--- config.mk ---
export PLATFORM = asap7
export DESIGN_NAME = pr_region_decouple_ctrl
export DESIGN_NICKNAME = d
export VERILOG_FILES = /design/src/rtl/pr_region_decouple_ctrl.sv
export SDC_FILE = /design/constraint.sdc
export NUM_CORES = 1
export LEC_CHECK = 0
export ABC_AREA = 1
export BUFFER_PORTS_ARGS = -buffer_cell BUFx4_ASAP7_75t_R
export CAP_MARGIN = 5
export CORE_MARGIN = 0.75
export CORE_UTILIZATION = 30
export CORNER = BC
export CTS_BUF_LIST = BUFx8_ASAP7_75t_R
export DETAILED_ROUTE_END_ITERATION = 10
export SYNTH_ARGS = -nofsm -noshare
export SYNTH_HDL_FRONTEND = slang
export SYNTH_SLANG_ARGS = --single-unit
--- constraint.sdc ---
# times in ps, capacitances in fF
create_clock -name axi_clk -period 280 [get_ports axi_clk]
set_input_delay 56 -clock axi_clk [delete_from_list [all_inputs] [get_ports axi_clk]]
set_output_delay 56 -clock axi_clk [all_outputs]
set_load 10 [all_outputs]
--- src/rtl/pr_region_decouple_ctrl.sv ---
// Partial-reconfiguration sequencer for the PR_NORTH region.
// Snoops the RM's AXI-MM master and AXI-Lite slave channels and counts
// outstanding transactions. On a host request it drains traffic, isolates
// the RM and holds it in reset while ICAP reloads. It then resets the new
// RM and re-attaches it.
// Ports:
//   axi_clk, axi_reset_n  - clock, async active-low reset
//   pr_req                - host level: 1 = reconfigure, 0 = reload done
//   mm_* / lite_*         - handshake snoop inputs
//   gate_new, decouple    - decoupler controls
//   rm_reset_n, pr_ready  - RM reset, ICAP go
//   state                 - 0 RUN, 1 DRAIN, 2 DECOUPLED, 3 RESET_RM
//   timeout_flag, proto_err, pr_count - sticky status and cycle count
module pr_region_decouple_ctrl #(
   parameter int unsigned TIMEOUT_CYCLES = 65536,
   parameter int unsigned RESET_CYCLES   = 32,
   parameter int unsigned CNT_W          = 8
) (
   input  logic        axi_clk,
   input  logic        axi_reset_n,
   input  logic        pr_req,
   input  logic        mm_awvalid,
   input  logic        mm_awready,
   input  logic        mm_bvalid,
   input  logic        mm_bready,
   input  logic        mm_arvalid,
   input  logic        mm_arready,
   input  logic        mm_rvalid,
   input  logic        mm_rready,
   input  logic        mm_rlast,
   input  logic        lite_awvalid,
   input  logic        lite_awready,
   input  logic        lite_bvalid,
   input  logic        lite_bready,
   input  logic        lite_arvalid,
   input  logic        lite_arready,
   input  logic        lite_rvalid,
   input  logic        lite_rready,
   output logic        gate_new,
   output logic        decouple,
   output logic        rm_reset_n,
   output logic        pr_ready,
   output logic [1:0]  state,
   output logic        timeout_flag,
   output logic        proto_err,
   output logic [15:0] pr_count
);

   localparam int unsigned TMO_W = (TIMEOUT_CYCLES > 1) ? $clog2(TIMEOUT_CYCLES) : 1;
   localparam int unsigned RST_W = (RESET_CYCLES > 1) ? $clog2(RESET_CYCLES) : 1;
   localparam int unsigned TMR_W = (TMO_W > RST_W) ? TMO_W : RST_W;
   localparam int unsigned NCNT  = 4;

   typedef enum logic [1:0] {
      ST_RUN       = 2'd0,
      ST_DRAIN     = 2'd1,
      ST_DECOUPLED = 2'd2,
      ST_RESET_RM  = 2'd3
   } state_e;

   state_e             state_q, state_d;
   logic [TMR_W-1:0]   timer_q, timer_d;
   logic [CNT_W-1:0]   cnt_q [NCNT];
   logic [CNT_W-1:0]   cnt_d [NCNT];
   logic [NCNT-1:0]    inc, dec;
   logic               cnt_err, all_idle, clr_cnt;
   logic               tflag_q, tflag_d, perr_q, perr_d;
   logic [15:0]        prc_q, prc_d;
   logic               gate_q, gate_d, dcpl_q, dcpl_d;
   logic               rstn_q, rstn_d, rdy_q, rdy_d;

   // Request/response handshakes: mm_wr, mm_rd, lite_wr, lite_rd
   assign inc = {lite_arvalid & lite_arready, lite_awvalid & lite_awready,
                 mm_arvalid & mm_arready,     mm_awvalid & mm_awready};
   assign dec = {lite_rvalid & lite_rready,   lite_bvalid & lite_bready,
                 mm_rvalid & mm_rready & mm_rlast, mm_bvalid & mm_bready};

   // Saturating outstanding counters; under/overflow is a protocol error
   always_comb begin
      cnt_err  = 1'b0;
      all_idle = 1'b1;
      for (int i = 0; i < NCNT; i++) begin
         cnt_d[i] = cnt_q[i];
         if (inc[i] && !dec[i]) begin
            if (cnt_q[i] == {CNT_W{1'b1}}) cnt_err = 1'b1;
            else                           cnt_d[i] = cnt_q[i] + CNT_W'(1);
         end else if (dec[i] && !inc[i]) begin
            if (cnt_q[i] == '0) cnt_err = 1'b1;
            else                cnt_d[i] = cnt_q[i] - CNT_W'(1);
         end
         if (cnt_d[i] != '0) all_idle = 1'b0;
      end
   end

   // Next-state and registered-output decode
   always_comb begin
      state_d = state_q;
      timer_d = timer_q + TMR_W'(1);
      tflag_d = tflag_q;
      perr_d  = perr_q | cnt_err;
      prc_d   = prc_q;
      clr_cnt = 1'b0;
      case (state_q)
         ST_RUN: begin
            timer_d = '0;
            if (pr_req) begin
               state_d = ST_DRAIN;
               tflag_d = 1'b0;
               perr_d  = cnt_err;
            end
         end
         ST_DRAIN: begin
            if (all_idle) begin
               state_d = ST_DECOUPLED;
               timer_d = '0;
            end else if (timer_q == TMR_W'(TIMEOUT_CYCLES - 1)) begin
               state_d = ST_DECOUPLED;
               tflag_d = 1'b1;
               timer_d = '0;
            end
         end
         ST_DECOUPLED: begin
            timer_d = '0;
            if (!pr_req) begin
               state_d = ST_RESET_RM;
               clr_cnt = 1'b1;
            end
         end
         ST_RESET_RM: begin
            if (timer_q == TMR_W'(RESET_CYCLES - 1)) begin
               state_d = ST_RUN;
               timer_d = '0;
               prc_d   = prc_q + 16'd1;
            end
         end
         default: begin
            state_d = ST_RUN;
            timer_d = '0;
         end
      endcase
      gate_d = (state_d != ST_RUN);
      dcpl_d = (state_d == ST_DECOUPLED) || (state_d == ST_RESET_RM);
      rstn_d = (state_d == ST_RUN);
      rdy_d  = (state_d == ST_DECOUPLED);
   end

   always_ff @(posedge axi_clk or negedge axi_reset_n) begin
      if (!axi_reset_n) begin
         state_q <= ST_RUN;
         timer_q <= '0;
         for (int i = 0; i < NCNT; i++) cnt_q[i] <= '0;
         tflag_q <= 1'b0;
         perr_q  <= 1'b0;
         prc_q   <= '0;
         gate_q  <= 1'b0;
         dcpl_q  <= 1'b0;
         rstn_q  <= 1'b0;
         rdy_q   <= 1'b0;
      end else begin
         state_q <= state_d;
         timer_q <= timer_d;
         for (int i = 0; i < NCNT; i++) cnt_q[i] <= clr_cnt ? '0 : cnt_d[i];
         tflag_q <= tflag_d;
         perr_q  <= perr_d;
         prc_q   <= prc_d;
         gate_q  <= gate_d;
         dcpl_q  <= dcpl_d;
         rstn_q  <= rstn_d;
         rdy_q   <= rdy_d;
      end
   end

   assign gate_new     = gate_q;
   assign decouple     = dcpl_q;
   assign rm_reset_n   = rstn_q;
   assign pr_ready     = rdy_q;
   assign state        = state_q;
   assign timeout_flag = tflag_q;
   assign proto_err    = perr_q;
   assign pr_count     = prc_q;

endmodule

---- After elaboration in Yosys (flattened, before gate mapping) ----
Cells that the tools add are included.
word-level totals
  bits in registers ....................... 72
  bits of input ports ..................... 20
  output and inout port bits .............. 24
  word-level logic and storage cells ...... 137
cells by class
  add/subtract/negate cells ............... 10
  equal/unequal tests ..................... 14
  muxes and demuxes ....................... 58
  bitwise logic cells ..................... 10
  reductions and logical operators ........ 32
operators with widths
  kind                     count
  $mux W8                  20
  $mux W16                 3
  $pmux W16 S3             1
  $add A16 B1 Y16 const B  2
  $add A8 B1 Y8 const B    4
  $eq A8 B8 Y1 const B     4
  $logic_not A8 Y1         4
  $reduce_bool A8 Y1       4
  $sub A8 B1 Y8 const B    4
  $mux W1                  27
  $eq A16 B16 Y1 const B   1
  $eq A16 B5 Y1 const B    1
  $mux W2                  5
  $and A1 B1 Y1            9
  $eq A2 B2 Y1 const B     4
  $logic_and A1 B1 Y1      8
  $logic_not A1 Y1         8
  $pmux W2 S4              1
  $ne A2 B2 Y1 const B     3
  $logic_not A2 Y1         2
  $reduce_and A4 Y1        1
  $reduce_bool A2 Y1       2
  $eq A2 B1 Y1 const B     1
  $pmux W1 S2              1
  other kinds (4)          4

---- Depth between registers and ports, before layout ----
Gate-level depths: netlist (run 1).
  depth after elaboration ................. 17
  gate-level depth with buffers ........... 16
  depth with buffers taken out ............ 14

---- Worst setup path before layout (run 1) ----
No wires, ideal clock.
  kind .................................... register to register
  start ................................... register cnt_q[18] (netlist bit)
  end ..................................... register gate_q, in the netlist gate_new
  library setup time ...................... 15.6 ps
  arrival time ............................ 286.1 ps
  data required time ...................... 264.4 ps
  slack ................................... -21.7 ps
  cell stages (with the launch flop) ...... 15
  buffers on the path ..................... 1
  clock period less this slack ............ 301.7 ps
  cell sequence ........................... DFFASRHQNx1 -> NAND2x2 -> NOR2x2 -> NAND2x2 -> NOR2x2 -> AOI21x1 -> AOI21x1 -> NAND2x1 -> NOR2x1 -> NAND2x1 -> NOR2x2 -> AOI21x1 -> AOI21x1 -> BUFx12f -> NAND3x2
between the ends
  cells in the longest elaborated chain, start to end .. 11
  elaborated cells between the ends (all ways) .. 15
  those cells by class .................... add/sub (2); eq/ne (1); mux (9); reduce/logical (3)
ends and longest elaborated chain
  what                                               RTL line  source
  from (decl)                                        63        logic [CNT_W-1:0] cnt_q [NCNT];
  $sub A8 B1 Y8 or $logic_not A8 Y1 (tied branches)  89, 88
  $mux W8                                            88        if (cnt_q[i] == '0) cnt_err = 1'b1;
  $mux W8                                            87        end else if (dec[i] && !inc[i]) begin
  $mux W8 *                                          84        if (inc[i] && !dec[i]) begin
  $reduce_bool A8 Y1 *                               91        if (cnt_d[i] != '0) all_idle = 1'b0;
  $mux W1 * (3 in a row)                             91
  $mux W2 *                                          113       if (all_idle) begin
  $pmux W2 S4 *                                      103       case (state_q)
  $reduce_bool A2 Y1 *                               141       gate_d = (state_d != ST_RUN);
  net gate_d                                         69        logic gate_q, gate_d, dcpl_q, dcpl_d;
  to (signal assigned)                               166       gate_q <= gate_d;
  to (decl)                                          69
Mark *: on every way through the listed nets, which the timed path passes. The rest lies on a longest branch.
A chain may end at the register's enable or synchronous reset.

---- Worst setup path in the final report (run 1) ----
  start ................................... register cnt_q[21] (netlist bit)
  end ..................................... register timer_q[13]
between the ends
  cells in the longest elaborated chain, start to end .. 10
  elaborated cells between the ends (all ways) .. 14
  those cells by class .................... add/sub (2); eq/ne (1); mux (9); reduce/logical (2)
ends and longest elaborated chain
  what                                               RTL line  source
  $sub A8 B1 Y8 or $logic_not A8 Y1 (tied branches)  89, 88
  $mux W8                                            88
  $mux W8                                            87
  $mux W8 *                                          84
  $reduce_bool A8 Y1 *                               91
  $mux W1 * (3 in a row)                             91
  $mux W16 *                                         113
  $pmux W16 S3 *                                     103
  net timer_d[13]                                    62        logic [TMR_W-1:0] timer_q, timer_d;
  to (signal assigned)                               161       timer_q <= timer_d;
  to (decl)                                          62
Marked as above.

==> reports/metrics.yaml, run 1 <==
sta:
  setup_ws_ps: -1.80
  finalCritPeriodShare_pct: 101
  hold_violations: 0
  holdWs_ps: 27.6
  relSlewSlack_pct: 42.1
  tightestPinTransition_ps: 185
  max_freq_mhz: 3550
  rsz0062_at_grt: "true"
  slew_viol_final: 0
  final-setup-viol-count: 6
  finClkSkew_ps: 2.90
  final.min_clock_period_ps: 282
worst_setup_path:
  endpoint_kind: "flop"
  cp.arrival_ps: 308
  r2r_setup_slack_ps: -2
  cp-start-kind: "flop"
  cp.buffers_inverters: 2
  critical_path_class: "reg2reg"
  worstPathRequired_ps: 307
  cpPeakStageDelay_ps: 57
  cp.depth: 15
  cp_max_fo: 8
  path_cells: "NAND2x2, NOR2x2, NAND2x2, NOR2x2, AOI21x1, BUFx6f, AOI21x1, NAND2x2, NOR2x1, NAND2x1, NOR2x2, AOI21x1, AOI21x1, BUFx4f, NOR3x2"
  reg2reg_depth: 15
  r2r_start: "cnt_q[21]"
  r2r_end: "timer_q[13]"
  cp_common_cell: "AOI21x1"
  worst_path_max_delay_cell: "DFFASRHQNx1"
  path_delay_family: "simple AND/OR/NAND/NOR gates"
clocking:
  cts_hold_buffers: 0
  numCtsBuffers: 9
  clockRootBuffer: "BUFx8"
  cts_max_level: 3
  cts_tree: "built"
  cts_buffer_depth: 2
  insertion_delay_ps: 42
  clkSlewWorstSetupHoldPaths_ps: 13
  cts_sinks: 71
die:
  initial_core_util_pct: 30.1
  rows: 64
  core-area_sq_um: 300
  die_h_microns: 18.8
  die-area_sq_um: 355
  num_io_pins: 44
  dieWidth_microns: 18.8
drt:
  via_count: 6469
  wl_m2_microns: 700
  wl_m3_microns: 850
  dr_wl_m4_microns: 70
  via_per_inst: 5.73
  wirelength_mm: 1.65
  drc_errors: 0
  first_pass_iters: 4
  wl_per_cell_microns: 1.47
  dr.first_iter.drc_count: 120
  ant_nets: 0
final_layout:
  nNetsFinal: 1015
  fillers: 1491
  area_delta_synth_final_pct: 32.0
  stdcell_area_sq_um: 119
  multi_input_area_sq_um: 56.4
  n_antenna_cell: 0
  drive_gt1_share_pct: 37.6
  register_area_sq_um: 26.9
logic_synthesis:
  synthArstFlopShare_pct: 100
  yosys.area.top_type_share_pct: 29.8
  synth_ff_type: "DFFASRHQNx1"
  synthCells: 711
  ys_types: 35
  synth.area.top_cells: "DFFASRHQNx1, NOR2x1, NAND2x1"
  synth_area_sq_um: 90.3
  ys_warn_count: 1
  seq_area_frac_synth_pct: 29.8
  synth_largest_area_cell: "DFFASRHQNx1"
  syn_area_per_cell_sq_um: 0.127
  ys_ff_latch: 71
global_routing:
  grt_max_degree: 72
  grtUsageTotal_pct: 5.92
  grt_overflow_total: 0
  grt_pass1_vias: 6129
  grt_first_pass_wirelength_mm: 2.79
place:
  portBuffers: 43
  dp_hpwl_mm: 1.37
  globalplace.congestion: 0.547
  placed_cell_area_sq_um: 114
power:
  p_leak_nw: 73.2
  power.density_nw_per_um2: 22000
  irDropWorstVdd_mv: 5.54
job:
  drv_cap: 0
outcome:
  violations: "negative setup slack"
  outcome: "complete, but fails checks"
min_path:
  hold_class: "in2async"
## cell usage after synthesis (2+ instances only)
cell type and count:
OA21x2 10, BUFx3 7, BUFx6f 5, AND2x2 24, INVx2 4, BUFx4f 2
NOR2x1 112, NOR3x1 12, NAND2x2 15, NAND2x1 89, AND3x2 2, NAND3x1 16
NOR3x2 7, AOI21x1 51, AND3x1 19, OR2x2 5, XNOR2x2 3, BUFx2 6
INVx1 115, AO21x1 15, AND5x1 3, DFFASRHQNx1 71, OAI21x1 54, AND4x1 5
XOR2x2 36, NOR2x2 13, NAND3x2 2
## registers in the layout, summed over array words and instances (netlist names)
signal        count
decouple          1
cnt_q            32
proto_err         1
timeout_flag      1
pr_ready          1
pr_count         16
rm_reset_n        1
gate_new          1
state             1
timer_q          16
## per-layer routing
| metal | track usage (%) | vias up | part of all wire [%] |
|---|---|---|---|
| M1 | - | 2700 | - |
| M2 | 13.8 | 3562 | 42 |
| M3 | 12.2 | 167 | 51 |
| M4 | 1.12 | 40 | 4.2 |
| M5 | 1.43 | 0 | 1.9 |
| M6 | 0 | 0 | 0 |
| M7 | 0 | - | 0 |
## worst max-delay path by stage
| stage | from | end | slack (ps) |
|---|---|---|---|
| final | cnt_q[21] | timer_q[13] | -2 |
| after global routing | cnt_q[21] | timer_q[1] | -13 |
| after CTS | cnt_q[21] | gate_new | -1 |
| after detailed placement | lite_rvalid | gate_new | -22 |
| after global placement | lite_rvalid | gate_new | -21 |
| after floorplan | cnt_q[18] | gate_new | -22 |
## cells by family after synthesis
family / share of synthesized area [%]
simple gates: 38.4
buf+inv: 8.35
compound gates: 16.5
flops: 29.8
xor+xnor: 6.93
other cells: 0.0485
## final cells by class
type | count | area share [%]
tie | 71 | 2.61
tap | 128 | 3.13
sequential | 71 | 22.6
inverter | 119 | 4.46
clock buffer | 9 | 1.32
timing repair buffer | 224 | 17.7
multi-input combinational | 499 | 47.3
clock inverter | 7 | 0.894
## cells in the final DEF, fill, tap and decap left out, drive strengths merged, types with 15 or more instances in the layout
master,Yosys,final
XOR2,36,36
INV,119,124
NOR2,125,125
AO21,15,15
DFFASRHQN,71,71
TIEHI,1,71
OAI21,54,54
NOR3,19,19
BUF,21,233
AND3,22,22
NAND3,18,18
NAND2,104,104
AND2,25,25
AOI21,51,51
## where the power goes
group / internal [W] / total [W] / switching [W]
logic: 0.000855 / 0.00179 / 0.000934
clock network: 0.000163 / 0.000331 / 0.000169
registers: 0.000406 / 0.000505 / 0.0000996
## worst register-to-register path, delay by kind of cell (launching register included)
kind | cells | stage delay, ps
buffers and inverters | 2 | 43
AND/OR/NAND/NOR | 9 | 112
flip-flops | 1 | 57
AO/OA/AOI/OAI | 4 | 55
## stage by stage
step	setup WS (ps)	TNS, ps	cells	utilization [%]	total power, W
3_5_place_dp	-22.4	-357	1099	38.2	0.00224
5_1_grt	-13.3	-179	1128	39.8	0.00273
6_report	-1.80	-5.12	1128	39.8	0.00263
4_1_cts	-0.981	-2.10	1119	39.2	0.00260
3_3_place_gp	-20.5	-328	1099	38.2	0.00224
2_1_floorplan	-21.7	-211	781	-	0.00176
## timing repair
action	4_1_cts	5_1_grt
setup endpoints to repair	13	20
cloned	0	1
pin swaps	8	24
hold endpoints to repair	0	0
resized for setup	1	16
setup buffers	4	8
Note: power is estimated with default switching activity, not from simulation.
==> run 2, diff against run 1 <==
- CAP_MARGIN: 5 -> not set
- SKIP_LAST_GASP: not set -> 1
==> run 2 against run 1 <==
The flow still finishes with violations (negative setup slack). Global-route usage did not move. Combinational power barely moved. Sequential share of layout area fell by 0.17 points. Hold slack got worse by 0.92 ps. Non-clock buffer count rose by 5. Flip-flop and latch count did not move. Fmax fell by 0.19%. Clock power barely moved. Critical path depth did not move. Critical endpoint unchanged. Largest cell class unchanged. Largest power group unchanged. Highest routed layer unchanged.
==> reports/metrics.yaml, run 2 (synthesized netlist as in run 1, its figures left out) <==
outcome:
  outcome: "complete, but fails checks"  # unchanged
  violations: "negative setup slack"  # unchanged
drt:
  ant_nets: 0  # unchanged
  first_pass_iters: 4  # unchanged
  drc_errors: 0  # unchanged
  via_count: 6516  # was 6469
  dr.first_iter.drc_count: 120  # unchanged
  via_per_inst: 5.75  # was 5.73
  wirelength_mm: 1.66  # was 1.65 mm
  wl_per_cell_microns: 1.46  # was 1.47 microns
power:
  p_total_w: 0.00264  # was 0.00263 W
  power.density_nw_per_um2: 22000  # about the same
  p_leak_nw: 74.3  # was 73.2 nW
  irDropWorstVdd_mv: 5.54  # about the same
  p_int_w: 0.00142  # about the same
  swShare_pct: 46.0  # was 45.8%
  seqPwrFrac_pct: 19.2  # was 19.3%
  comb_power_share_pct: 68.3  # was 68.1%
  clockPowerShare_pct: 12.5  # was 12.6%
  switchingPower_w: 0.00121  # was 0.00120 W
global_routing:
  grtUsageTotal_pct: 5.92  # unchanged
  grt_first_pass_wirelength_mm: 2.79  # unchanged
  grt_overflow_total: 0  # unchanged
  grt_pass1_vias: 6129  # unchanged
  grt_max_degree: 72  # unchanged
clocking:
  insertion_delay_ps: 42  # about the same
  cts_sinks: 71  # unchanged
  clockRootBuffer: "BUFx8"  # unchanged
  cts_buffer_depth: 2  # unchanged
  cts_tree: "built"  # unchanged
  numCtsBuffers: 9  # unchanged
  cts_max_level: 3  # unchanged
  clkSlewWorstSetupHoldPaths_ps: 14  # was 13 ps
final_layout:
  final_common_cell: "BUFx3"  # unchanged
  fin_util_pct: 40.1  # was 39.8%
  nNetsFinal: 1020  # was 1015
  register_area_sq_um: 26.9  # unchanged
  n_antenna_cell: 0  # unchanged
  top_register: "cnt_q"  # unchanged
  area_delta_synth_final_pct: 33.0  # was 32.0%
  layout_common_cells: "BUFx3, INVx1, NOR2x1"  # unchanged
  instances_no_fill: 1133  # was 1128
  largest_register_ffs: 32  # unchanged
  drive_gt1_share_pct: 38.5  # was 37.6%
  multi_input_area_sq_um: 56.8  # was 56.4 sq um
  fillers: 1480  # was 1491
worst_setup_path:
  r2r_end: "timer_q[13]"  # unchanged
  r2r_setup_slack_ps: -2  # about the same
  cp.arrival_ps: 309  # was 308 ps
  critical_path_class: "reg2reg"  # unchanged
  reg2reg_depth: 15  # unchanged
  worstPathRequired_ps: 307  # about the same
  startpoint: "cnt_q[17]"  # was cnt_q[21]
  endpoint_kind: "flop"  # unchanged
  r2r_start: "cnt_q[17]"  # was cnt_q[21]
  cp_max_fo: 8  # unchanged
  cp-start-kind: "flop"  # unchanged
place:
  place_inst: 1099  # unchanged
  dp_hpwl_mm: 1.37  # unchanged
  globalplace.congestion: 0.547  # unchanged
  portBuffers: 43  # unchanged
die:
  core-area_sq_um: 300  # unchanged
  initial_core_util_pct: 30.1  # unchanged
  dieWidth_microns: 18.8  # unchanged
  die-area_sq_um: 355  # unchanged
  die_h_microns: 18.8  # unchanged
  num_io_pins: 44  # unchanged
  rows: 64  # unchanged
sta:
  slew_viol_final: 0  # unchanged
  max_freq_mhz: 3540  # was 3550 MHz
  setup_ws_ps: -2.33  # was -1.80 ps
  relSlewSlack_pct: 41.3  # was 42.1%
  finalCritPeriodShare_pct: 101  # about the same
  tightestPinTransition_ps: 188  # was 185 ps
  final-setup-viol-count: 10  # was 6
  final.min_clock_period_ps: 282  # about the same
  finClkSkew_ps: 2.98  # was 2.90 ps
  hold_violations: 0  # unchanged
  rsz0062_at_grt: "true"  # unchanged
  holdWs_ps: 26.6  # was 27.6 ps
min_path:
  hold_class: "in2async"  # unchanged
job:
  drv_cap: 0  # unchanged
[run 2: area by class of cell]
class	instances	share of cell area (%)
Clock buffer	9	1.31
Tie cell	71	2.59
Clock inverter	7	0.887
Inverter	119	4.43
Tap cell	128	3.11
Multi-Input combinational cell	499	47.3
Timing Repair Buffer	229	17.9
Sequential cell	71	22.4
[run 2: worst max path at each step]
stage	slack (ps)	end	cells past startpoint
after floorplan	-22	gate_new	14
after global placement	-21	gate_new	16
after detailed placement	-22	gate_new	16
after CTS	-2	gate_new	15
after global routing	-14	timer_q[1]	15
final	-2	timer_q[13]	15
[run 2: what timing repair did]
action                                  CTS  global route
setup buffers                             4            13
gates cloned                              0             1
endpoints found under the setup margin   13            20
pin swaps                                 7            35
gates resized for setup                   1            22
hold buffers                              0             0
[run 2: layer usage]
| layer | part of all wire, % | GRT usage, % | wire (microns) |
|---|---|---|---|
| M2 | 42 | 13.8 | 705 |
| M6 | 0 | 0 | 0 |
| M3 | 51 | 12.2 | 853 |
| M7 | 0 | 0 | 0 |
| M4 | 4.0 | 1.12 | 67 |
| M5 | 1.9 | 1.43 | 32 |
[run 2: critical path, cell delays in order (launching register included)]
cell	delay, ps
DFFASRHQNx1	54
NAND2x2	19
NOR2x2	15
NAND2x2	13
NOR2x2	9
AOI21x1	11
BUFx6f	18
AOI21x1	13
NAND2x2	13
NOR2x1	11
NAND2x1	13
NOR2x2	12
AOI21x1	13
AOI21x1	16
BUFx4f	25
NOR3x2	9
[run 2: through the flow]
| step | worst slack [ps] | setup TNS, ps | cell area (sq um) |
|---|---|---|---|
| after floorplan | -21.7 | -211 | 93.3 |
| after global placement | -20.5 | -328 | 114 |
| after detailed placement | -22.4 | -357 | 114 |
| after CTS | -1.75 | -5.05 | 118 |
| after global routing | -13.7 | -182 | 120 |
| final | -2.33 | -10.0 | 120 |
[run 2: power groups by stage]
stage | Combinational (W) | Sequential (W) | Clock [W]
3_3_place_gp | 0.00172 | 0.000521 | 0
3_5_place_dp | 0.00172 | 0.000520 | 0
2_1_floorplan | 0.00126 | 0.000502 | 0
6_report | 0.00180 | 0.000505 | 0.000331
5_1_grt | 0.00188 | 0.000513 | 0.000350
4_1_cts | 0.00175 | 0.000507 | 0.000337
==> run 3, diff against run 2 <==
- MAX_ROUTING_LAYER: not set -> M5
- PLACE_DENSITY: not set -> 0.57
==> run 3 against run 2 <==
The flow still finishes with violations (negative setup slack). Clock power is 3% lower. Clock-buffer cell count stayed put. Sequential share of layout area is 0.49 points higher. Final cell count is 1.3% lower.
==> reports/metrics.yaml, run 3 (synthesized netlist as in run 1, its figures left out) <==
outcome:
  outcome: "complete, but fails checks"  # unchanged
  violations: "negative setup slack"  # unchanged
min_path:
  hold_class: "in2async"  # unchanged
global_routing:
  grtUsageTotal_pct: 7.92  # was 5.92%
  grt_overflow_total: 0  # unchanged
  grt_pass1_vias: 6153  # was 6129
  grt_first_pass_wirelength_mm: 2.86  # was 2.79 mm
  grt_max_degree: 72  # unchanged
final_layout:
  drive_gt1_share_pct: 36.1  # was 38.5%
  top_register: "cnt_q"  # unchanged
  final_common_cell: "BUFx3"  # unchanged
  n_antenna_cell: 0  # unchanged
  instances_no_fill: 1118  # was 1133
  nNetsFinal: 1006  # was 1020
  area_delta_synth_final_pct: 30.1  # was 33.0%
  fin_util_pct: 39.2  # was 40.1%
  layout_common_cells: "BUFx3, INVx1, NOR2x1"  # unchanged
  largest_register_ffs: 32  # unchanged
  fillers: 1532  # was 1480
die:
  num_io_pins: 44  # unchanged
  die_h_microns: 18.8  # unchanged
  rows: 64  # unchanged
  die-area_sq_um: 355  # unchanged
  core-area_sq_um: 300  # unchanged
  dieWidth_microns: 18.8  # unchanged
  initial_core_util_pct: 30.1  # unchanged
power:
  seqPwrFrac_pct: 19.4  # was 19.2%
  swShare_pct: 46.1  # was 46.0%
  p_int_w: 0.00137  # was 0.00142 W
  switchingPower_w: 0.00117  # was 0.00121 W
  power.density_nw_per_um2: 21600  # was 22000 nW/um^2
  clockPowerShare_pct: 12.7  # was 12.5%
  irDropWorstVdd_mv: 4.73  # was 5.54 mV
  comb_power_share_pct: 67.9  # was 68.3%
  p_leak_nw: 72.2  # was 74.3 nW
sta:
  final-setup-viol-count: 7  # was 10
  finalCritPeriodShare_pct: 101  # about the same
  setup_ws_ps: -2.61  # was -2.33 ps
  tightestPinTransition_ps: 166  # was 188 ps
  hold_violations: 0  # unchanged
  max_freq_mhz: 3540  # about the same
  finClkSkew_ps: 2.83  # was 2.98 ps
  slew_viol_final: 0  # unchanged
  final.min_clock_period_ps: 283  # was 282 ps
  relSlewSlack_pct: 48.3  # was 41.3%
  rsz0062_at_grt: "true"  # unchanged
drt:
  drc_errors: 0  # unchanged
  wl_per_cell_microns: 1.52  # was 1.46 microns
  dr.first_iter.drc_count: 127  # was 120
  wirelength_mm: 1.70  # was 1.66 mm
  ant_nets: 0  # unchanged
  via_per_inst: 5.75  # about the same
  first_pass_iters: 3  # was 4
  via_count: 6433  # was 6516
place:
  place_inst: 1090  # was 1099
  dp_hpwl_mm: 1.38  # was 1.37 mm
  globalplace.congestion: 0.610  # was 0.547
  post-place-ws_ps: -26.5  # was -22.4 ps
  portBuffers: 43  # unchanged
worst_setup_path:
  path_cells: "NAND2x2, NOR2x2, NAND2x2, NOR2x2, AOI21x1, BUFx6f, AOI21x1, NAND2x1, NOR2x1, NAND2x1, NOR2x2, AOI21x1, AOI21x1, BUFx6f, NOR3x2"  # was NAND2x2, NOR2x2, NAND2x2, NOR2x2, AOI21x1, BUFx6f, AOI21x1, NAND2x2, NOR2x1, NAND2x1, NOR2x2, AOI21x1, AOI21x1, BUFx4f, NOR3x2
  cp_max_fo: 8  # unchanged
  cpPeakStageDelay_ps: 53  # was 54 ps
  critical_path_class: "reg2reg"  # unchanged
  worst_path_max_delay_cell: "DFFASRHQNx1"  # unchanged
  worstPathRequired_ps: 308  # was 307 ps
  cp-start-kind: "flop"  # unchanged
  endpoint_kind: "flop"  # unchanged
  cp_common_cell: "AOI21x1"  # unchanged
  cp.arrival_ps: 310  # was 309 ps
clocking:
  insertion_delay_ps: 42  # about the same
  cts_hold_buffers: 0  # unchanged
  numCtsBuffers: 9  # unchanged
  cts_tree: "built"  # unchanged
  clkSlewWorstSetupHoldPaths_ps: 13  # was 14 ps
  cts_max_level: 3  # unchanged
  clockRootBuffer: "BUFx8"  # unchanged
  cts_sinks: 71  # unchanged
  cts_buffer_depth: 2  # unchanged
job:
  drv_cap: 0  # unchanged
run 3: changes by cell type in the layout (fill, tap and decap cells not counted), sizes merged:
| cell | previous run | this run |
|---|---|---|
| CKINVDC | 2 | 1 |
| BUF | 238 | 224 |
run 3: final timing paths:
kind | start | end | slack, ps | cells after the start
setup reg to reg | cnt_q[19] | timer_q[6] | -3 | 15
min in group axi_clk | pr_count[5] | pr_count[5] | 40 | 1
max in group asynchronous | axi_reset_n | cnt_q[6] | 202 | 1
hold / removal | axi_reset_n | timer_q[5] | 35 | 1
setup / recovery | cnt_q[19] | timer_q[6] | -3 | 15
hold reg to reg | pr_count[5] | pr_count[5] | 40 | 1
run 3: timing repair:
item	CTS	global route
setup buffers	5	8
pin swaps	11	7
setup endpoints to repair	18	21
gates resized for setup	2	1
run 3: critical path, delay by kind of cell (launching register included):
family | cells | cell delay, ps
AO/OA/AOI/OAI | 4 | 50
buffers and inverters | 2 | 40
flip-flops | 1 | 53
AND/OR/NAND/NOR | 9 | 116
run 3: layout make-up:
type                    count  area, sq um  area share (%)
flip-flops and latches     71         26.9            22.9
well taps                 128         3.73            3.18
multi-input cells         499         55.9            47.6
clock buffers               9         1.57            1.34
tie cells                  71         3.11            2.64
clock inverters             6        0.758           0.646
repair buffers            215         20.1            17.1
inverters                 119         5.28            4.49
run 3: routing by layer:
metal / up-vias / wire, microns / track usage [%]
M1: 2682 / - / -
M2: 3546 / 759 / 14.6
M3: 161 / 829 / 12.2
M4: 44 / 68 / 1.22
M5: 0 / 38 / 1.48
M6: 0 / 0 / -
M7: - / 0 / -
run 3: metrics by stage:
stage | setup TNS (ps) | power, W | instance area, sq um | hold slack [ps]
floorplan | -211 | 0.00176 | 93.3 | 38.3
global placement | -423 | 0.00220 | 114 | 39.3
detailed placement | -449 | 0.00220 | 114 | 39.8
CTS | -36.4 | 0.00254 | 117 | 40.0
global route | -199 | 0.00265 | 117 | 40.2
finish | -13.2 | 0.00254 | 117 | 34.7
run 3: power groups by stage:
stage                     Sequential (W)  Clock [W]  Combinational, W
after floorplan                 0.000502          0           0.00126
after global placement          0.000503          0           0.00170
after detailed placement        0.000504          0           0.00170
after CTS                       0.000495   0.000327           0.00172
after global routing            0.000501   0.000340           0.00181
final                           0.000493   0.000321           0.00172
